The PDK used here is IHP SG13G2 with a modified .lib file: the timing, capacitance and power values were changed, while the .lef, .gds and wire RC files are unchanged. All results below are for the modified .lib, and differ from what the original PDK gives.

==> src/rtl/dm_access_ctrl_pkg.sv <==
// dm_pkg: shared definitions for the data-memory access controller.
// Holds the memory access type codes, the controller state encoding, the
// default bus timeout and a helper that folds unused load codes onto word.
package dm_pkg;

    // Access type codes as presented on mem_type
    localparam logic [2:0] MT_W  = 3'b000;
    localparam logic [2:0] MT_B  = 3'b001;
    localparam logic [2:0] MT_BU = 3'b010;
    localparam logic [2:0] MT_H  = 3'b011;
    localparam logic [2:0] MT_HU = 3'b100;

    // Controller state encoding
    localparam logic [1:0] ST_IDLE = 2'd0;
    localparam logic [1:0] ST_REQ  = 2'd1;
    localparam logic [1:0] ST_DONE = 2'd2;

    // REQ cycles without bus_ack before a bus error is raised
    localparam int DEFAULT_TIMEOUT = 255;

    // Load codes above MT_HU have no meaning of their own and behave as word
    function automatic logic [2:0] load_type(input logic [2:0] t);
        return (t > MT_HU) ? MT_W : t;
    endfunction

endpackage

==> src/rtl/dm_access_ctrl_if.sv <==
// dm_bus_if: req/ack handshake towards the variable-latency data memory.
// Ports:
//   bus_req   transaction request (controller -> memory)
//   bus_we    write strobe
//   bus_addr  word-aligned byte address
//   bus_be    byte enables
//   bus_wdata lane-replicated store data
//   bus_ack   transaction complete (memory -> controller)
//   bus_rdata read data, valid with bus_ack on a read
interface dm_bus_if;
    logic        bus_req;
    logic        bus_we;
    logic [31:0] bus_addr;
    logic [3:0]  bus_be;
    logic [31:0] bus_wdata;
    logic        bus_ack;
    logic [31:0] bus_rdata;

    modport master (
        output bus_req, bus_we, bus_addr, bus_be, bus_wdata,
        input  bus_ack, bus_rdata
    );

    modport slave (
        input  bus_req, bus_we, bus_addr, bus_be, bus_wdata,
        output bus_ack, bus_rdata
    );
endinterface

==> src/rtl/dm_access_ctrl_ld_extend.sv <==
// ld_extend: combinational lane select and sign/zero extension of a load.
// Ports:
//   ld_type  access type (already folded so that 101..111 read as word)
//   addr_lo  byte offset of the access inside the word
//   raw      32-bit word returned by the memory
//   result   extended load value
module ld_extend
    import dm_pkg::*;
(
    input  logic [2:0]  ld_type,
    input  logic [1:0]  addr_lo,
    input  logic [31:0] raw,
    output logic [31:0] result
);

    logic [7:0]  byte_lane;
    logic [15:0] half_lane;

    // Pick the addressed byte and halfword out of the word
    always_comb begin
        byte_lane = raw[7:0];
        case (addr_lo)
            2'd0: byte_lane = raw[7:0];
            2'd1: byte_lane = raw[15:8];
            2'd2: byte_lane = raw[23:16];
            2'd3: byte_lane = raw[31:24];
            default: byte_lane = raw[7:0];
        endcase
        half_lane = addr_lo[1] ? raw[31:16] : raw[15:0];
    end

    // Extend the selected lane according to the access type
    always_comb begin
        result = raw;
        case (ld_type)
            MT_B:    result = {{24{byte_lane[7]}}, byte_lane};
            MT_BU:   result = {24'd0, byte_lane};
            MT_H:    result = {{16{half_lane[15]}}, half_lane};
            MT_HU:   result = {16'd0, half_lane};
            default: result = raw;
        endcase
    end

endmodule

==> src/rtl/dm_access_ctrl.sv <==
// dm_access_ctrl: MEM-stage controller between the pipeline and a
// variable-latency data-memory bus.
// Ports:
//   clk, reset         clock (rising edge) and asynchronous active-high reset
//   mem_valid/we/type  MEM-stage access request, direction and size/sign
//   mem_addr/wdata     byte address and store data
//   stall              hold the pipeline while a transaction is outstanding
//   ld_data/ld_valid   registered extended load result and its one-cycle pulse
//   exc_adel/exc_ades  combinational load/store address exceptions
//   exc_bus            one-cycle pulse on bus timeout
//   bus                req/ack memory bus (master side)
module dm_access_ctrl
    import dm_pkg::*;
#(
    parameter int TIMEOUT = DEFAULT_TIMEOUT,
    parameter int CNT_W   = 8
) (
    input  logic        clk,
    input  logic        reset,
    input  logic        mem_valid,
    input  logic        mem_we,
    input  logic [2:0]  mem_type,
    input  logic [31:0] mem_addr,
    input  logic [31:0] mem_wdata,
    output logic        stall,
    output logic [31:0] ld_data,
    output logic        ld_valid,
    output logic        exc_adel,
    output logic        exc_ades,
    output logic        exc_bus,
    dm_bus_if.master    bus
);

    logic [1:0]       state;
    logic [CNT_W-1:0] count;
    logic [2:0]       lat_type;
    logic [1:0]       lat_lo;
    logic             lat_we;

    logic [2:0]  eff_type;
    logic        misaligned;
    logic        store_illegal;
    logic        bad_access;
    logic        in_idle;
    logic        accept;
    logic [3:0]  next_be;
    logic [31:0] next_wdata;
    logic [31:0] ext_data;

    // Classify the presented access: stores keep their raw code so illegal
    // codes can be caught, loads fold unused codes onto word.
    always_comb begin
        eff_type      = mem_we ? mem_type : load_type(mem_type);
        misaligned    = 1'b0;
        case (eff_type)
            MT_W:        misaligned = |mem_addr[1:0];
            MT_H, MT_HU: misaligned = mem_addr[0];
            default:     misaligned = 1'b0;
        endcase
        store_illegal = mem_we && !(mem_type inside {MT_W, MT_B, MT_H});
        bad_access    = misaligned || store_illegal;
    end

    // Exceptions and stall are only meaningful for a new access in IDLE;
    // in DONE the held mem_valid belongs to the instruction just completed.
    always_comb begin
        in_idle  = (state == ST_IDLE);
        accept   = in_idle && mem_valid && !bad_access;
        exc_adel = in_idle && mem_valid && !mem_we && bad_access;
        exc_ades = in_idle && mem_valid && mem_we && bad_access;
        stall    = accept || (state == ST_REQ);
    end

    // Byte enables and lane replication so the memory can write any lane
    // straight from bus_wdata without its own shifter.
    always_comb begin
        next_be    = 4'b1111;
        next_wdata = mem_wdata;
        if (mem_we) begin
            case (mem_type)
                MT_B: begin
                    next_be    = 4'b0001 << mem_addr[1:0];
                    next_wdata = {4{mem_wdata[7:0]}};
                end
                MT_H: begin
                    next_be    = mem_addr[1] ? 4'b1100 : 4'b0011;
                    next_wdata = {2{mem_wdata[15:0]}};
                end
                default: begin
                    next_be    = 4'b1111;
                    next_wdata = mem_wdata;
                end
            endcase
        end
    end

    ld_extend u_ld_extend (
        .ld_type (lat_type),
        .addr_lo (lat_lo),
        .raw     (bus.bus_rdata),
        .result  (ext_data)
    );

    // Transaction FSM. The exc_bus register doubles as the error flag of the
    // completed transaction: it is set on the REQ->DONE edge only when the
    // timeout fired, so it is high exactly for the DONE cycle.
    always_ff @(posedge clk or posedge reset) begin
        if (reset) begin
            state         <= ST_IDLE;
            count         <= '0;
            lat_type      <= MT_W;
            lat_lo        <= 2'd0;
            lat_we        <= 1'b0;
            bus.bus_req   <= 1'b0;
            bus.bus_we    <= 1'b0;
            bus.bus_addr  <= '0;
            bus.bus_be    <= '0;
            bus.bus_wdata <= '0;
            ld_data       <= '0;
            ld_valid      <= 1'b0;
            exc_bus       <= 1'b0;
        end else begin
            ld_valid <= 1'b0;
            exc_bus  <= 1'b0;
            case (state)
                ST_IDLE: begin
                    if (accept) begin
                        lat_type      <= eff_type;
                        lat_lo        <= mem_addr[1:0];
                        lat_we        <= mem_we;
                        bus.bus_req   <= 1'b1;
                        bus.bus_we    <= mem_we;
                        bus.bus_addr  <= {mem_addr[31:2], 2'b00};
                        bus.bus_be    <= next_be;
                        bus.bus_wdata <= next_wdata;
                        count         <= '0;
                        state         <= ST_REQ;
                    end
                end
                ST_REQ: begin
                    if (bus.bus_ack) begin
                        bus.bus_req <= 1'b0;
                        if (!lat_we) begin
                            ld_data  <= ext_data;
                            ld_valid <= 1'b1;
                        end
                        state <= ST_DONE;
                    end else if (count == CNT_W'(TIMEOUT - 1)) begin
                        bus.bus_req <= 1'b0;
                        ld_data     <= '0;
                        exc_bus     <= 1'b1;
                        state       <= ST_DONE;
                    end else begin
                        count <= count + 1'b1;
                    end
                end
                ST_DONE: begin
                    state <= ST_IDLE;
                end
                default: begin
                    state <= ST_IDLE;
                end
            endcase
        end
    end

endmodule

==> src/flat_wrapper.sv <==
// flat-port wrapper written by rule: the top's interface ports become plain ports
module dm_access_ctrl_flat import dm_pkg::*;
#(
    parameter int TIMEOUT = DEFAULT_TIMEOUT,
    parameter int CNT_W   = 8
)
  (clk, reset, mem_valid, mem_we, mem_type, mem_addr, mem_wdata, stall, ld_data, ld_valid, exc_adel, exc_ades, exc_bus, bus_bus_req, bus_bus_we, bus_bus_addr, bus_bus_be, bus_bus_wdata, bus_bus_ack, bus_bus_rdata);
  dm_bus_if bus_i ();
  input  logic clk;
  input  logic reset;
  input  logic mem_valid;
  input  logic mem_we;
  input  logic [2:0] mem_type;
  input  logic [31:0] mem_addr;
  input  logic [31:0] mem_wdata;
  output logic stall;
  output logic [31:0] ld_data;
  output logic ld_valid;
  output logic exc_adel;
  output logic exc_ades;
  output logic exc_bus;
  output wire logic [$bits(bus_i.bus_req)-1:0] bus_bus_req;
  output wire logic [$bits(bus_i.bus_we)-1:0] bus_bus_we;
  output wire logic [$bits(bus_i.bus_addr)-1:0] bus_bus_addr;
  output wire logic [$bits(bus_i.bus_be)-1:0] bus_bus_be;
  output wire logic [$bits(bus_i.bus_wdata)-1:0] bus_bus_wdata;
  input wire logic [$bits(bus_i.bus_ack)-1:0] bus_bus_ack;
  input wire logic [$bits(bus_i.bus_rdata)-1:0] bus_bus_rdata;
  assign bus_bus_req = bus_i.bus_req;
  assign bus_bus_we = bus_i.bus_we;
  assign bus_bus_addr = bus_i.bus_addr;
  assign bus_bus_be = bus_i.bus_be;
  assign bus_bus_wdata = bus_i.bus_wdata;
  assign bus_i.bus_ack = bus_bus_ack;
  assign bus_i.bus_rdata = bus_bus_rdata;
  dm_access_ctrl #(.TIMEOUT(TIMEOUT), .CNT_W(CNT_W)) u_core (.clk(clk), .reset(reset), .mem_valid(mem_valid), .mem_we(mem_we), .mem_type(mem_type), .mem_addr(mem_addr), .mem_wdata(mem_wdata), .stall(stall), .ld_data(ld_data), .ld_valid(ld_valid), .exc_adel(exc_adel), .exc_ades(exc_ades), .exc_bus(exc_bus), .bus(bus_i));
endmodule
==> config.mk <==
export PLATFORM = ihp-sg13g2
export DESIGN_NAME = dm_access_ctrl_flat
export DESIGN_NICKNAME = d
export VERILOG_FILES = /design/src/rtl/dm_access_ctrl_pkg.sv /design/src/rtl/dm_access_ctrl_if.sv /design/src/rtl/dm_access_ctrl_ld_extend.sv /design/src/rtl/dm_access_ctrl.sv /design/src/flat_wrapper.sv
export SDC_FILE = /design/constraint.sdc
export NUM_CORES = 1
export LEC_CHECK = 0
export ABC_AREA = 1
export ABC_CLOCK_PERIOD_IN_PS = 2200
export BUFFER_PORTS_ARGS = -buffer_cell sg13g2_buf_4
export CAP_MARGIN = 0
export CORE_ASPECT_RATIO = 1.2
export CORE_MARGIN = 25
export CORE_UTILIZATION = 25
export CTS_CLUSTER_DIAMETER = 200
export CTS_CLUSTER_SIZE = 7
export DETAILED_ROUTE_END_ITERATION = 16
export GPL_ROUTABILITY_DRIVEN = 0
export LIB_FILES = /design/modified/sg13g2_stdcell_typ_1p20V_25C.lib
export PLACE_DENSITY_LB_ADDON = 0.12
export REMOVE_ABC_BUFFERS = 1
export SKIP_CTS_REPAIR_TIMING = 1
export SYNTH_ARGS = -nofsm -noshare
export SYNTH_HDL_FRONTEND = slang
export SYNTH_SLANG_ARGS = --single-unit
export TNS_END_PERCENT = 20
==> constraint.sdc <==
create_clock -name clk -period 2.2 [get_ports clk]
set_input_delay 0.22 -clock clk [delete_from_list [all_inputs] [get_ports clk]]
set_output_delay 0.22 -clock clk [all_outputs]
set_load 0.1 [all_outputs]
==> ihp-sg13g2_excerpts/config.mk <==
# From ihp-sg13g2/config.mk (excerpt)
# A value set with ?= is a default, which the design's own settings replace.
export DONT_USE_CELLS += \
sg13g2_lgcp_1 \
sg13g2_sighold \
sg13g2_slgcp_1 \
sg13g2_dfrbp_2
export MIN_ROUTING_LAYER    ?= Metal2
export MAX_ROUTING_LAYER    ?= Metal5
==> ihp-sg13g2_excerpts/tech.lef <==
# From ihp-sg13g2/lef/sg13g2_tech.lef (excerpt)
LAYER Metal2
  TYPE ROUTING ;
  DIRECTION VERTICAL ;
  PITCH 0.48 ;
  WIDTH 0.20 ;
END Metal2
LAYER Metal3
  TYPE ROUTING ;
  DIRECTION HORIZONTAL ;
  PITCH 0.42 ;
  WIDTH 0.20 ;
END Metal3
LAYER Metal4
  TYPE ROUTING ;
  DIRECTION VERTICAL ;
  PITCH 0.48 ;
  WIDTH 0.20 ;
END Metal4
LAYER Metal5
  TYPE ROUTING ;
  DIRECTION HORIZONTAL ;
  PITCH 0.42 ;
  WIDTH 0.20 ;
END Metal5
# From ihp-sg13g2/lef/sg13g2_stdcell.lef (excerpt)
SITE CoreSite
  CLASS CORE ;
  SIZE 0.48 BY 3.78 ;
END CoreSite
==> ihp-sg13g2_excerpts/setRC.tcl <==
# From ihp-sg13g2/setRC.tcl (excerpt)
# Resistance in kohm and capacitance in pF, per um of wire. Final timing uses extracted values instead.
set_layer_rc -layer Metal2 -resistance 2.53519E-03 -capacitance 1.69121E-04
set_layer_rc -layer Metal3 -resistance 1.54329E-03 -capacitance 1.82832E-04
set_layer_rc -layer Metal4 -resistance 6.31424E-04 -capacitance 1.66454E-04
set_layer_rc -layer Metal5 -resistance 6.84051E-04 -capacitance 8.57431E-05
set_wire_rc -signal -resistance 2.07259E-03 -capacitance 1.73072E-04
set_wire_rc -clock -resistance 2.48603E-03 -capacitance 1.44812E-04
==> ihp-sg13g2_excerpts/modified/cells.lib <==
/* modified .lib (not the original values) */
/* Excerpt of the modified library that the flow read. It holds, for a selection of cell families,
   the type with the most total area after synthesis (run 1). Some cells of the worst setup path
   after synthesis (run 1) are included. Some of that path's arcs have their delay table, with only
   the index points near the path's slews and loads. The other tables are samples, cut to their
   first index points. Other cells, attributes and tables are omitted. */
/* /design/modified/sg13g2_stdcell_typ_1p20V_25C.lib (modified) */
library (sg13g2_stdcell_typ_1p20V_25C) {
  delay_model : table_lookup;
  capacitive_load_unit (1,pf);
  leakage_power_unit : "1pW";
  time_unit : "1ns";
  voltage_unit : "1V";
  input_threshold_pct_fall : 50;
  input_threshold_pct_rise : 50;
  nom_voltage : 1.2;
  output_threshold_pct_fall : 50;
  output_threshold_pct_rise : 50;
  slew_lower_threshold_pct_fall : 20;
  slew_lower_threshold_pct_rise : 20;
  slew_upper_threshold_pct_fall : 80;
  slew_upper_threshold_pct_rise : 80;
  power_lut_template (POWER_7x7ds1) {
    variable_1 : input_transition_time;
    variable_2 : total_output_net_capacitance;
  }
  lu_table_template (TIMING_DELAY_7x7ds1) {
    variable_1 : input_net_transition;
    variable_2 : total_output_net_capacitance;
  }
  power_lut_template (passive_POWER_7x1ds1) {
    variable_1 : input_transition_time;
  }
  cell (sg13g2_a21o_1) {
    area : 12.7008;
    cell_leakage_power : 83.8969;
    pin (X) {
      direction : "output";
      function : "((A1*A2)+B1)";
      timing () {
        related_pin : "A1";
        timing_sense : positive_unate;
        timing_type : combinational;
        cell_rise (TIMING_DELAY_7x7ds1) {
          index_1 ("0.0186, 0.0966, 0.174");
          index_2 ("0.001, 0.0234");
          values ( \
            "0.0888456, 0.166606", \
            "0.128307, 0.206205", \
            "0.156274, 0.235407" \
          );
        }
      }
    }
    pin (A1) {
      direction : "input";
      capacitance : 0.00331545;
    }
    pin (A2) {
      direction : "input";
      capacitance : 0.00342495;
    }
    pin (B1) {
      direction : "input";
      capacitance : 0.00321059;
    }
  }
  cell (sg13g2_and3_1) {
    area : 12.7008;
    cell_leakage_power : 99.7302;
    pin (X) {
      direction : "output";
      function : "(A*B*C)";
      timing () {
        related_pin : "A";
        timing_sense : positive_unate;
        timing_type : combinational;
        cell_rise (TIMING_DELAY_7x7ds1) {
          index_1 ("0.0186, 0.0966, 0.174");
          index_2 ("0.001, 0.0234, 0.039");
          values ( \
            "0.0881024, 0.162198, 0.205282", \
            "0.119266, 0.193862, 0.237228", \
            "0.141952, 0.218052, 0.261439" \
          );
        }
      }
    }
    pin (A) {
      direction : "input";
      capacitance : 0.00276393;
    }
    pin (B) {
      direction : "input";
      capacitance : 0.00274071;
    }
    pin (C) {
      direction : "input";
      capacitance : 0.0027495;
    }
  }
  cell (sg13g2_buf_4) {
    area : 14.5152;
    cell_leakage_power : 185.545;
    pin (X) {
      direction : "output";
      function : "A";
    }
    pin (A) {
      direction : "input";
      capacitance : 0.0039613;
    }
  }
  cell (sg13g2_buf_8) {
    area : 23.5872;
    pin (X) {
      direction : "output";
      function : "A";
      timing () {
        related_pin : "A";
        timing_sense : positive_unate;
        timing_type : combinational;
        cell_fall (TIMING_DELAY_7x7ds1) {
          index_1 ("0.0186, 0.0966");
          index_2 ("0.001, 0.1872, 0.312");
          values ( \
            "0.0542151, 0.110582, 0.1413", \
            "0.0861703, 0.143578, 0.174347" \
          );
        }
      }
    }
    pin (A) {
      direction : "input";
      capacitance : 0.00916538;
    }
  }
  cell (sg13g2_dfrbpq_1) {
    area : 48.9888;
    cell_leakage_power : 408.413;
    pin (Q) {
      direction : "output";
      function : "IQ";
      timing () {
        related_pin : "CLK";
        timing_sense : non_unate;
        timing_type : rising_edge;
        cell_rise (TIMING_DELAY_7x7ds1) {
          index_1 ("0.0186, 0.0966");
          index_2 ("0.001, 0.0234");
          values ( \
            "0.154749, 0.21934", \
            "0.191944, 0.257105" \
          );
        }
      }
    }
    pin (CLK) {
      direction : "input";
      capacitance : 0.00360058;
      internal_power () {
        rise_power (passive_POWER_7x1ds1) {
          index_1 ("0.0186, 0.0966");
          values ( \
            "0.00773276, 0.00746235" \
          );
        }
      }
    }
    pin (D) {
      direction : "input";
      capacitance : 0.00184551;
    }
    pin (RESET_B) {
      direction : "input";
      capacitance : 0.00661266;
    }
    ff (IQ,IQN) {
      clear : "RESET_B'";
      clocked_on : "CLK";
      next_state : "D";
    }
  }
  cell (sg13g2_inv_1) {
    area : 5.4432;
    cell_leakage_power : 32.1316;
    pin (Y) {
      direction : "output";
      function : "!(A)";
      timing () {
        related_pin : "A";
        timing_sense : negative_unate;
        timing_type : combinational;
        cell_rise (TIMING_DELAY_7x7ds1) {
          index_1 ("0.0186, 0.0966");
          index_2 ("0.0648, 0.108");
          values ( \
            "0.13966, 0.223233", \
            "0.170766, 0.254414" \
          );
        }
      }
    }
    pin (A) {
      direction : "input";
      capacitance : 0.00301082;
    }
  }
  cell (sg13g2_inv_4) {
    area : 10.8864;
    pin (Y) {
      direction : "output";
      function : "!(A)";
      timing () {
        related_pin : "A";
        timing_sense : negative_unate;
        timing_type : combinational;
        cell_fall (TIMING_DELAY_7x7ds1) {
          index_1 ("0.0186, 0.0966, 0.174");
          index_2 ("0.001, 0.0936");
          values ( \
            "0.0113852, 0.05048", \
            "0.0223862, 0.0823739", \
            "0.0279537, 0.106139" \
          );
        }
      }
    }
    pin (A) {
      direction : "input";
      capacitance : 0.0117822;
    }
  }
  cell (sg13g2_nand2_1) {
    area : 7.2576;
    cell_leakage_power : 48.7474;
    pin (Y) {
      direction : "output";
      function : "!(A*B)";
      timing () {
        related_pin : "A";
        timing_sense : negative_unate;
        timing_type : combinational;
        cell_rise (TIMING_DELAY_7x7ds1) {
          index_1 ("0.0186, 0.0966");
          index_2 ("0.001, 0.0234");
          values ( \
            "0.0204462, 0.0781743", \
            "0.039335, 0.116562" \
          );
        }
      }
      internal_power () {
        related_pin : "B";
        rise_power (POWER_7x7ds1) {
          index_1 ("0.0186, 0.0966");
          index_2 ("0.001, 0.0234, 0.039");
          values ( \
            "0.00145779, 0.00156805, 0.00154961", \
            "0.00134379, 0.00146632, 0.0014702" \
          );
        }
      }
    }
    pin (A) {
      direction : "input";
      capacitance : 0.00375171;
    }
    pin (B) {
      direction : "input";
      capacitance : 0.00387156;
    }
  }
  cell (sg13g2_nand3_1) {
    area : 9.072;
    pin (Y) {
      direction : "output";
      function : "!(A*B*C)";
      timing () {
        related_pin : "C";
        timing_sense : negative_unate;
        timing_type : combinational;
        cell_rise (TIMING_DELAY_7x7ds1) {
          index_1 ("0.0186, 0.0966, 0.174");
          index_2 ("0.001, 0.0234");
          values ( \
            "0.0282479, 0.0863047", \
            "0.0555782, 0.125633", \
            "0.0713517, 0.157678" \
          );
        }
      }
    }
    pin (A) {
      direction : "input";
      capacitance : 0.0037437;
    }
    pin (B) {
      direction : "input";
      capacitance : 0.00391234;
    }
    pin (C) {
      direction : "input";
      capacitance : 0.00387292;
    }
  }
  cell (sg13g2_nor2_2) {
    area : 10.8864;
    cell_leakage_power : 68.003;
    pin (Y) {
      direction : "output";
      function : "!(A+B)";
      timing () {
        related_pin : "A";
        timing_sense : negative_unate;
        timing_type : combinational;
        cell_rise (TIMING_DELAY_7x7ds1) {
          index_1 ("0.0186, 0.0966");
          index_2 ("0.001, 0.0234, 0.039");
          values ( \
            "0.0449098, 0.121071, 0.172778", \
            "0.07151, 0.156064, 0.208678" \
          );
        }
      }
    }
    pin (A) {
      direction : "input";
      capacitance : 0.00626759;
    }
    pin (B) {
      direction : "input";
      capacitance : 0.00605267;
    }
  }
  cell (sg13g2_o21ai_1) {
    area : 9.072;
    cell_leakage_power : 59.5208;
    pin (Y) {
      direction : "output";
      function : "!((A1+A2)*B1)";
      timing () {
        related_pin : "A1";
        timing_sense : negative_unate;
        timing_type : combinational;
        cell_rise (TIMING_DELAY_7x7ds1) {
          index_1 ("0.0186, 0.0966");
          index_2 ("0.001, 0.0234, 0.039");
          values ( \
            "0.05481, 0.183374, 0.271407", \
            "0.0781856, 0.209946, 0.298211" \
          );
        }
      }
      internal_power () {
        related_pin : "B1";
        rise_power (POWER_7x7ds1) {
          index_1 ("0.0186, 0.0966");
          index_2 ("0.001, 0.0234");
          values ( \
            "0.00181245, 0.00236207", \
            "0.00164831, 0.00210947" \
          );
        }
      }
    }
    pin (A1) {
      direction : "input";
      capacitance : 0.00468645;
    }
    pin (A2) {
      direction : "input";
      capacitance : 0.00464343;
    }
    pin (B1) {
      direction : "input";
      capacitance : 0.00446139;
    }
  }
  cell (sg13g2_or2_1) {
    area : 9.072;
    cell_leakage_power : 79.2775;
    pin (X) {
      direction : "output";
      function : "(A+B)";
      timing () {
        related_pin : "A";
        timing_sense : positive_unate;
        timing_type : combinational;
        cell_rise (TIMING_DELAY_7x7ds1) {
          index_1 ("0.0186, 0.0966, 0.174");
          index_2 ("0.001, 0.0234");
          values ( \
            "0.0501664, 0.108883", \
            "0.0832421, 0.142425", \
            "0.104572, 0.164529" \
          );
        }
      }
    }
    pin (A) {
      direction : "input";
      capacitance : 0.00340687;
    }
    pin (B) {
      direction : "input";
      capacitance : 0.00317003;
    }
  }
  cell (sg13g2_tielo) {
    area : 7.2576;
    cell_leakage_power : 34.7088;
    pin (L_LO) {
      direction : "output";
      function : "0";
    }
  }
  cell (sg13g2_xnor2_1) {
    area : 14.5152;
    cell_leakage_power : 122.703;
    pin (Y) {
      direction : "output";
      function : "!(A^B)";
      timing () {
        related_pin : "A";
        timing_sense : non_unate;
        timing_type : combinational;
        cell_rise (TIMING_DELAY_7x7ds1) {
          index_1 ("0.0186, 0.0966");
          index_2 ("0.001, 0.0234");
          values ( \
            "0.0587478, 0.201328", \
            "0.0884928, 0.23607" \
          );
        }
      }
    }
    pin (A) {
      direction : "input";
      capacitance : 0.00702724;
    }
    pin (B) {
      direction : "input";
      capacitance : 0.00636039;
    }
  }
}
# results with the modified .lib
The excerpt's cells in the synthesized netlist (run 1) --
Cells by type:
- dfrbpq_1 | count 117, total area 5731.7 um2
- nand2_1 | count 234, total area 1698.3 um2
- o21ai_1 | count 171, total area 1551.3 um2
- inv_1 | count 146, total area 794.7 um2
- buf_4 | count 21, total area 304.8 um2
- nand3_1 | count 28, total area 254.0 um2
- buf_8 | count 7, total area 165.1 um2
- and3_1 | count 9, total area 114.3 um2
- inv_4 | count 4, total area 43.5 um2
- a21o_1 | count 3, total area 38.1 um2
- nor2_2 | count 3, total area 32.7 um2
- xnor2_1 | count 1, total area 14.5 um2
- or2_1 | count 1, total area 9.1 um2
- tielo | count 1, total area 7.3 um2
- types not in the excerpt (13) | count 51, total area 520.7 um2
- total | count 797, total area 11280.1 um2

Worst setup path after synthesis (run 1), arc by arc --
No wires, ideal clock.
Launch: path kind input to output, arrival at the input port 0.2200 ns
Arc by arc:
- buf_8 | pins A->X, edges fall->fall, input slew 0.0000 ns, fanout 6, load capacitance 0.0215 pF, arc delay 0.0528 ns, output arrival 0.2728 ns
- nand3_1 | pins C->Y, edges fall->rise, input slew 0.0198 ns, fanout 3, load capacitance 0.0196 pF, arc delay 0.0770 ns, output arrival 0.3498 ns
- inv_4 | pins A->Y, edges rise->fall, input slew 0.0889 ns, fanout 9, load capacitance 0.0341 pF, arc delay 0.0420 ns, output arrival 0.3919 ns
- o21ai_1 | pins A1->Y, edges fall->rise, input slew 0.0305 ns, fanout 2, load capacitance 0.0065 pF, arc delay 0.0901 ns, output arrival 0.4820 ns
- nand3_1 | pins C->Y, edges rise->fall, input slew 0.0854 ns, fanout 1, load capacitance 0.0090 pF, arc delay 0.1164 ns, output arrival 0.5983 ns
- buf_8 | pins A->X, edges fall->fall, input slew 0.0905 ns, fanout 3, load capacitance 0.0252 pF, arc delay 0.0911 ns, output arrival 0.6894 ns
- buf_8 | pins A->X, edges fall->fall, input slew 0.0235 ns, fanout 10, load capacitance 0.0378 pF, arc delay 0.0674 ns, output arrival 0.7568 ns
- nand2_1 | pins A->Y, edges fall->rise, input slew 0.0256 ns, fanout 2, load capacitance 0.0076 pF, arc delay 0.0397 ns, output arrival 0.7966 ns
- nand2_1 | pins A->Y, edges rise->fall, input slew 0.0436 ns, fanout 1, load capacitance 0.0030 pF, arc delay 0.0416 ns, output arrival 0.8381 ns
- inv_1 | pins A->Y, edges fall->rise, input slew 0.0308 ns, fanout 1, load capacitance 0.1000 pF, arc delay 0.2126 ns, output arrival 1.0508 ns
At the end point: arrival 1.0508 ns, data required time 1.9800 ns, setup slack 0.9292 ns

# results with the modified .lib
==> results of run 1 <==
-- how the worst max path moves through the flow --
stage / cells past startpoint / startpoint / slack [ns] / endpoint
after CTS: 8 / u_core.state[1] / 0.66 / stall
after global routing: 8 / u_core.state[1] / 0.56 / stall
final: 8 / u_core.state[1] / 0.70 / stall
after floorplan: 8 / mem_type[2] / -2.35 / stall
after global placement: 14 / mem_we / 0.60 / u_core.bus.bus_wdata[3]
after detailed placement: 14 / mem_we / 0.56 / u_core.bus.bus_wdata[22]
-- Yosys cell counts (4+ instances only) --
cell / instances
buf_4: 21
inv_2: 5
buf_8: 7
inv_4: 4
nand2b_1: 10
nand2_1: 234
o21ai_1: 171
nand3_1: 28
nand2_2: 10
buf_1: 5
inv_1: 146
buf_2: 10
dfrbpq_1: 117
and3_1: 9
-- through the flow --
| step | setup TNS [ns] | worst slack (ns) | utilization, % | area [um^2] | total power, mW |
|---|---|---|---|---|---|
| after floorplan | -185.72 | -2.35 | - | 10600 | 7.42 |
| after global placement | 0 | 0.602 | 31.9 | 14200 | 9.17 |
| after detailed placement | 0 | 0.564 | 31.9 | 14200 | 9.17 |
| after CTS | 0 | 0.663 | 35.6 | 15900 | 12.5 |
| after global routing | 0 | 0.563 | 35.6 | 15900 | 12.9 |
| final | 0 | 0.695 | 35.6 | 15900 | 12.3 |
-- worst max-delay path, delay by kind of cell (launching register included) --
kind                   cells  cell delay [ns]
DFF                        1             0.19
and+or+nand+nor            5             0.54
buffers and inverters      3             0.23
-- where the power goes --
| part | switching [mW] | internal [mW] | total [mW] |
|---|---|---|---|
| clock | 0.985 | 2.28 | 3.27 |
| combinational | 4.38 | 1.41 | 5.79 |
| sequential | 0.399 | 2.89 | 3.29 |
| total | 5.76 | 6.59 | 12.3 |
-- cell type report --
type / instances / share of cell area [%]
Clock buffer: 60 / 10.5
Inverter: 156 / 5.62
Multi-Input combinational cell: 479 / 25.2
Sequential cell: 117 / 36.1
Tie cell: 2 / 0.0914
Timing Repair Buffer: 284 / 22.5
-- registers in the layout (all words and copies together), names as in the netlist --
signal	flops
u_core.bus.bus_wdata	32
u_core.ld_data	32
u_core.bus.bus_addr	30
u_core.count	8
u_core.bus.bus_be	4
u_core.lat_type	3
u_core.lat_lo	2
u_core.state	2
u_core.bus.bus_req	1
u_core.exc_bus	1
u_core.lat_we	1
u_core.ld_valid	1
-- cell families (layout without fill, tap and decap cells) --
family / after synthesis / in the layout / share of synthesized area, %
and+or+nand+nor: 302 / 302 / 21.1
xor gates and xnor gates: 1 / 1 / 0.129
AOI/OAI and AO/OA: 176 / 176 / 14.3
DFF: 117 / 117 / 50.8
other: 1 / 2 / 0.0643
buffers and inverters: 200 / 500 / 13.6
-- metal layers --
layer / routed length, um / GRT usage (%)
Metal5: 0 / 0
Metal4: 349 / 0
Metal3: 15700 / 10.8
Metal2: 15000 / 13.2
==> results.md, run 1 <==
* Reg2reg path depth at 9
* Worst hold stages at 3
* Main synth FF type: dfrbpq_1
* Slack of the worst reg-to-reg path at 0.75 ns
* Post-DP HPWL at 25200 um
* CTS tree: done
* Clock Latency Late Sink at 0.32 ns
* Dominant cells by area after synthesis: dfrbpq_1, nand2_1, o21ai_1
* Worst vdd ir at 19.4 mV
* TAP cells at 0
* Critical path class: flip-flop to output port
* Longest Clk Path Bufs at 3
* RSZ-0062 raised after global routing: false
* Synth Instances at 797
* CTS H-Tree Depth at 5
* Fillers at 2984
* Total number of vias at 5659
* Wire per inst at 28.2 um
* R2r startpoint: u_core.state[1]
* Yosys warns at 1
* Register area at 5730 um^2
* Largest net degree at the start of global routing at 17
* Vias in the first global route at 6056
* Commonest non-fill, non-tap cell in the layout: nand2_1
* Chip height at 283 um
* Critical path required time at 1.98 ns
* Max_slew headroom at 81.4%
* Crit path time final at 1.50 ns
* Max Transition Viols Final at 0
* Max_cap viols at 0
* WP data arrival at 1.28 ns
* Core area at 44600 um^2
* Residual DRC at 0
* Non-Filler Instances at 1098
* DRT antenna net count at 0
* Syn Area/Cell at 14.2 um^2
* Die W at 244 um
* Worst setup EP type: output port
* Inserted Diodes at 0
* Clock-pin slew on the worst setup and hold paths at 0.02 ns
* Leak at 1140 nW
* Proportion of layout cells with a drive suffix above 1 at 26.7%
* Nets at 1193
* 1st-pass router iterations at 4
* Clock Skew at 0.00470 ns
* Total track usage at 5.95%
* Final hold viol count at 0
* Top-level port count at 211
* WL final at 31000 um
* Pwr per Cell Area at 778 nW/um^2
* Most frequent cells in the layout: nand2_1, buf_4, o21ai_1
* Core Rows at 61
* Initial antenna violation count at 0
* GRT overflow at 0
* Synth area leader: dfrbpq_1
* Sequential element share of the synthesized area at 50.8%
* Iteration-0 DRC Markers at 164
* Share of the synthesized area in the top cell type at 50.8%
* Mapped Area at 11300 um^2
* CTS buffer count at 49
* Fmax at 665 MHz
* CTS sink cnt at 117
* CP most frequent cell: nand2_1
* Crit path largest cell delay at 0.19 ns
* Status: complete, but fails checks
* Ratio of final minimum period to clock period at 68.4%
* Max-fanout violation count at 1
* Tightest Pin Transition at 0.467 ns
* Failing checks: fanout limit
* Reg-to-reg endpoint: u_core.bus.bus_wdata[11]
* Post-synth cell types at 27
* Worst Hold Endpoint: u_core.bus.bus_addr[17]
* Effective utilization at floorplan at 25.3%
* Worst hold margin at 0.0514 ns
* Final Setup Violations at 0
* Seq cells post-synth at 117
* Critical path fanouts, max at 4
* Area grow syn2layout at 40.8%
* CP Launch Type: flip-flop
* Worst Hold Launch: mem_addr[17]
* Worst Hold Class: primary input to flip-flop
* Area of the multi-input gates at 4010 um^2
* Critical Path, Cell by Cell: nor2_1, nand2_1, inv_1, nand3_1, nand2_1, nand2_1, inv_1, buf_4
* Vias per Instance at 5.15
* Die Area at 69000 um^2
* CP max stage cell: dfrbpq_1
* Clock root cell: buf_8
* Placed cell count at 1038
* I/O Buffers at 208
* First-pass GRT wire length at 45300 um
No activity file was read; power rests on OpenSTA's default activity.
==> inputs of run 2 (changes only) <==
- ABC_CLOCK_PERIOD_IN_PS: 2200 -> 1400
- clock period: 2.2 -> 1.4 ns (I/O delays scaled with it)
# results with the modified .lib
==> run 2 against run 1 <==
  * The flow still finishes with violations (fanout limit)
  * Die area unchanged
  * Utilization up 1.6 points
  * Non-clock buffer count up 47
  * Critical endpoint unchanged
  * Largest power group unchanged
==> results.md, run 2 (synthesis gave the netlist of run 1 again) <==
* TAP cells at 0
* Core area at 44600 um^2
* WP data arrival at 1.14 ns
* Clock Latency Late Sink at 0.32 ns
* Metal2 Wirelength at 15500 um
* Critical path required time at 1.26 ns
* Most frequent cells in the layout: nand2_1, buf_4, o21ai_1
* Non-Filler Instances at 1145
* Area of the multi-input gates at 4010 um^2
* Metal3 routed WL at 15600 um
* Effective utilization at floorplan at 25.3%
* Leak at 1130 nW
* Inserted Diodes at 0
* Seq pwr share at 26.6%
* Chip height at 283 um
* Register area at 5730 um^2
* Total track usage at 6.00%
* Area grow syn2layout at 47.1%
* Pwr per Cell Area at 1180 nW/um^2
* Max-fanout violation count at 1
* Placed Area at 14300 um^2
* Crit path time final at 1.28 ns
* Tightest Pin Transition at 0.386 ns
* Final hold viol count at 0
* 1st-pass router iterations at 4
* Top-level port count at 211
* Clock-pin slew on the worst setup and hold paths at 0.02 ns
* CTS sink cnt at 117
* Max_slew headroom at 84.6%
* Vias per Instance at 5.14
* Worst Hold Class: primary input to flip-flop
* CP Launch Type: flip-flop
* Pint at 10.5 mW
* Max_cap viols at 0
* Die Area at 69000 um^2
* Final Setup Violations at 0
* Worst setup EP type: output port
* Longest Clk Path Bufs at 3
* First-pass GRT wire length at 45800 um
* WL final at 31200 um
* Iteration-0 DRC Markers at 224
* Status: complete, but fails checks
* Critical path fanouts, max at 3
* GRT overflow at 0
* Vias in the first global route at 6265
* CTS tree: done
* Largest regs: u_core.bus.bus_wdata: 32 flops, u_core.ld_data: 32 flops, u_core.bus.bus_addr: 30 flops
* Worst vdd ir at 19.3 mV
* Max Transition Viols Final at 0
* Nets at 1240
* Total number of vias at 5885
* DRT antenna net count at 0
* Post-DP HPWL at 25100 um
* Fillers at 2901
* Fmax at 781 MHz
* Die W at 244 um
* Residual DRC at 0
* Proportion of layout cells with a drive suffix above 1 at 27.3%
* Core Rows at 61
* Placed cell count at 1049
* WL Metal4 at 108 um
* Ratio of final minimum period to clock period at 91.5%
* Critical path class: flip-flop to output port
* Failing checks: fanout limit
* CTS buffer count at 49
* Final instance area at 16600 um^2
* RSZ-0062 raised after global routing: false
* Initial antenna violation count at 0
* CTS H-Tree Depth at 5
* Clock Skew at 0.00425 ns
* Wire per inst at 27.2 um
* Commonest non-fill, non-tap cell in the layout: nand2_1
* Sw Pwr at 9.05 mW
* Clock root cell: buf_8
* Largest net degree at the start of global routing at 17
* I/O Buffers at 208
* Sw Ratio at 46.4%
* Combinational Power Share at 47.2%
* Clock share of power at 26.2%
[run 2: changes by cell type in the layout (fill, tap and decap cells not counted), sizes merged]
| cell | previous run | this run |
|---|---|---|
| buf | 344 | 357 |
| dlygate4sd3 | 0 | 34 |
[run 2: layout make-up]
type / count / share of cell area, %
timing repair buffer: 331 / 25.8
clock buffer: 60 / 10.0
tie: 2 / 0.0875
multi-input combinational: 479 / 24.2
inverter: 156 / 5.38
sequential: 117 / 34.5
[run 2: worst max-delay path, stage by stage (launching register included)]
cell	delay (ns)
dfrbpq_2	0.19
nor2_2	0.09
nand2_1	0.06
inv_1	0.05
nand3_1	0.08
buf_2	0.10
nand2_1	0.05
nand2_1	0.06
inv_1	0.05
buf_8	0.09
[run 2: routing by layer]
| metal | GRT usage (%) | up-vias | share of wire [%] |
|---|---|---|---|
| Metal1 | - | 3243 | - |
| Metal2 | 13.2 | 2601 | 50 |
| Metal3 | 11.0 | 38 | 50 |
| Metal4 | 0 | 3 | 0.35 |
| Metal5 | 0 | - | 0.045 |
[run 2: stage by stage]
step	setup slack (ns)	hold slack, ns	setup TNS [ns]	power (mW)	utilization [%]
2_1_floorplan	-2.99	0.239	-339.84	11.7	-
3_3_place_gp	0.170	0.277	0	14.4	32.2
3_5_place_dp	0.131	0.281	0	14.4	32.2
4_1_cts	-0.0523	-0.0573	-0.0523	19.7	35.9
5_1_grt	0.00386	0.000683	0	20.5	37.2
6_report	0.119	0.0123	0	19.5	37.2
[run 2: final timing paths]
path	startpoint	endpoint	slack, ns	depth (start not counted)
worst max-delay path	u_core.state[1]	stall	0.12	9
worst min-delay path	mem_type[0]	u_core.lat_type[0]	0.01	3
worst max register to register	u_core.lat_lo[1]	u_core.ld_data[19]	0.17	8
min in group asynchronous	reset	u_core.ld_data[24]	0.20	2
max in group asynchronous	reset	u_core.bus.bus_addr[15]	0.81	5
worst min register to register	u_core.bus.bus_req	u_core.bus.bus_req	0.28	2
[run 2: power by group through the flow]
stage | clock network [mW] | logic [mW] | registers (mW)
2_1_floorplan | 0 | 2.05 | 9.62
3_3_place_gp | 0 | 9.21 | 5.23
3_5_place_dp | 0 | 9.24 | 5.20
4_1_cts | 5.22 | 9.24 | 5.21
5_1_grt | 5.41 | 9.74 | 5.33
6_report | 5.12 | 9.21 | 5.19
==> inputs of run 3 (changes only) <==
- MAX_ROUTING_LAYER: not set -> Metal4
# results with the modified .lib
==> run 3 against run 2 <==
  * Combinational power about the same
  * Routed wire length up 0.19%
  * Highest routed layer is now Metal4
  * Hold slack better by 0.013 ns
  * Maximum frequency down 0.27%
  * Setup slack worse by 0.0035 ns
  * The run still ends with fanout limit unresolved
==> results.md, run 3 (synthesis gave the netlist of run 1 again) <==
* Status: complete, but fails checks
* Failing checks: fanout limit
* Most frequent cells in the layout: nand2_1, buf_4, o21ai_1
* Critical path fanouts, max at 3
* Worst setup EP type: output port
* Ratio of final minimum period to clock period at 91.7%
* Max-fanout violation count at 1
* Inserted Diodes at 0
* Reg2reg path depth at 9
* CP Launch Type: flip-flop
* First-pass GRT wire length at 45800 um
* Metal3 usage at 10.9%
* Commonest non-fill, non-tap cell in the layout: nand2_1
* Worst hold margin at 0.0251 ns
* GRT Metal4 Usage at 0.0745%
* Clock Skew at 0.00671 ns
* Core area at 44600 um^2
* Fmax at 779 MHz
* CTS buffer count at 49
* Core Rows at 61
* Setup WS pre-CTS at 0.131 ns
* Critical path class: flip-flop to output port
* Nets at 1242
* Max_slew headroom at 84.6%
* CTS H-Tree Depth at 5
* DRT antenna net count at 0
* GRT overflow at 0
* Initial antenna violation count at 0
* CTS sink cnt at 117
* Iteration-0 DRC Markers at 251
* WL final at 31200 um
* Final WS setup at 0.116 ns
* RSZ-0062 raised after global routing: false
* WP data arrival at 1.14 ns
* Vias in the first global route at 6296
* TAP cells at 0
* Crit path to: stall
* CTS tree: done
* Non-Filler Instances at 1147
* Total number of vias at 5886
* Cell family with most CP delay: simple AND/OR/NAND/NOR gates
* Die W at 244 um
* CP most frequent cell: nand2_1
* Clock Latency Late Sink at 0.32 ns
* Leak at 1130 nW
* Critical Path, Cell by Cell: nor2_2, nand2_1, inv_1, nand3_1, buf_2, nand2_1, nand2_1, inv_1, buf_8
* Longest Clk Path Bufs at 3
* Post-DP HPWL at 25100 um
* Tightest Pin Transition at 0.386 ns
* 1st-pass router iterations at 4
* Clock root cell: buf_8
* Slack of the worst reg-to-reg path at 0.18 ns
* Final hold viol count at 0
* Top-level port count at 211
* Worst hold stages at 3
* Worst vdd ir at 19.1 mV
* Critical path depth at 9
* Final Setup Violations at 0
* Max_cap viols at 0
* Worst Path Buf+Inv at 4
* I/O Buffers at 208
* Die Area at 69000 um^2
* R2r startpoint: u_core.lat_lo[1]
* Crit path time final at 1.28 ns
* Reg-to-reg endpoint: u_core.ld_data[5]
* GRT Metal2 Usage at 13.2%
* Worst Hold Class: primary input to flip-flop
* Crit path largest cell delay at 0.19 ns
* Area grow syn2layout at 47.4%
* Wire per inst at 27.2 um
* Critical path required time at 1.26 ns
* Total track usage at 8.26%
* Largest net degree at the start of global routing at 17
* Effective utilization at floorplan at 25.3%
* Largest regs: u_core.bus.bus_wdata: 32 flops, u_core.ld_data: 32 flops, u_core.bus.bus_addr: 30 flops
* Max Transition Viols Final at 0
* Chip height at 283 um
* Vias per Instance at 5.13
* Residual DRC at 0
* Pwr per Cell Area at 1170 nW/um^2
* Placed cell count at 1049
* Clock-pin slew on the worst setup and hold paths at 0.02 ns
* CP Launch Point: u_core.state[1]
* CP max stage cell: dfrbpq_2
* Layer with the highest usage: Metal2
* Proportion of layout cells with a drive suffix above 1 at 27.3%
## run 3: cell count changes in the layout (fill, tap and decap cells not counted), sizes merged
cell / before / now
buf: 357 / 358
dlygate4sd3: 34 / 35
## run 3: area by class of cell
cell class,instances,area (um^2)
timing repair buffer,333,4310
sequential,117,5730
fill,2897,28000
multi-input combinational,479,4010
tie,2,14.5
clock buffer,60,1660
inverter,156,893
## run 3: worst min path at each step
stage,from,endpoint,slack (ns)
after floorplan,mem_addr[10],u_core.bus.bus_addr[10],0.24
after global placement,u_core.bus.bus_wdata[3],u_core.bus.bus_wdata[3],0.28
final,mem_wdata[4],u_core.bus.bus_wdata[4],0.03
after detailed placement,u_core.bus.bus_wdata[3],u_core.bus.bus_wdata[3],0.28
after global routing,mem_wdata[1],u_core.bus.bus_wdata[1],0.004
after CTS,mem_addr[2],u_core.bus.bus_addr[2],-0.06
## run 3: metal layers
metal	share of wire, %	routed length (um)	vias up
Metal1	-	-	3241
Metal3	50	15600	42
Metal4	1.1	330	0
Metal5	0	0	-
Metal2	49	15300	2603
## run 3: where the power goes
group,internal [mW],total (mW),switching [mW]
Clock,3.59,5.12,1.53
Sequential,4.55,5.18,0.631
Combinational,2.32,9.21,6.89
Total,10.5,19.5,9.05
## run 3: tightest hold or removal path: stages
cell     delay (ns)
buf_4          0.05
inv_1          0.06
o21ai_1        0.06
## run 3: through the flow
step           instance area, um^2  utilization [%]  total power, mW  setup TNS, ns
6_report                     16600             37.3             19.5              0
5_1_grt                      16600             37.3             20.5              0
4_1_cts                      16000             35.9             19.7        -0.0523
3_5_place_dp                 14300             32.2             14.4              0
3_3_place_gp                 14300             32.2             14.4              0
2_1_floorplan                10600                -             11.7        -339.84
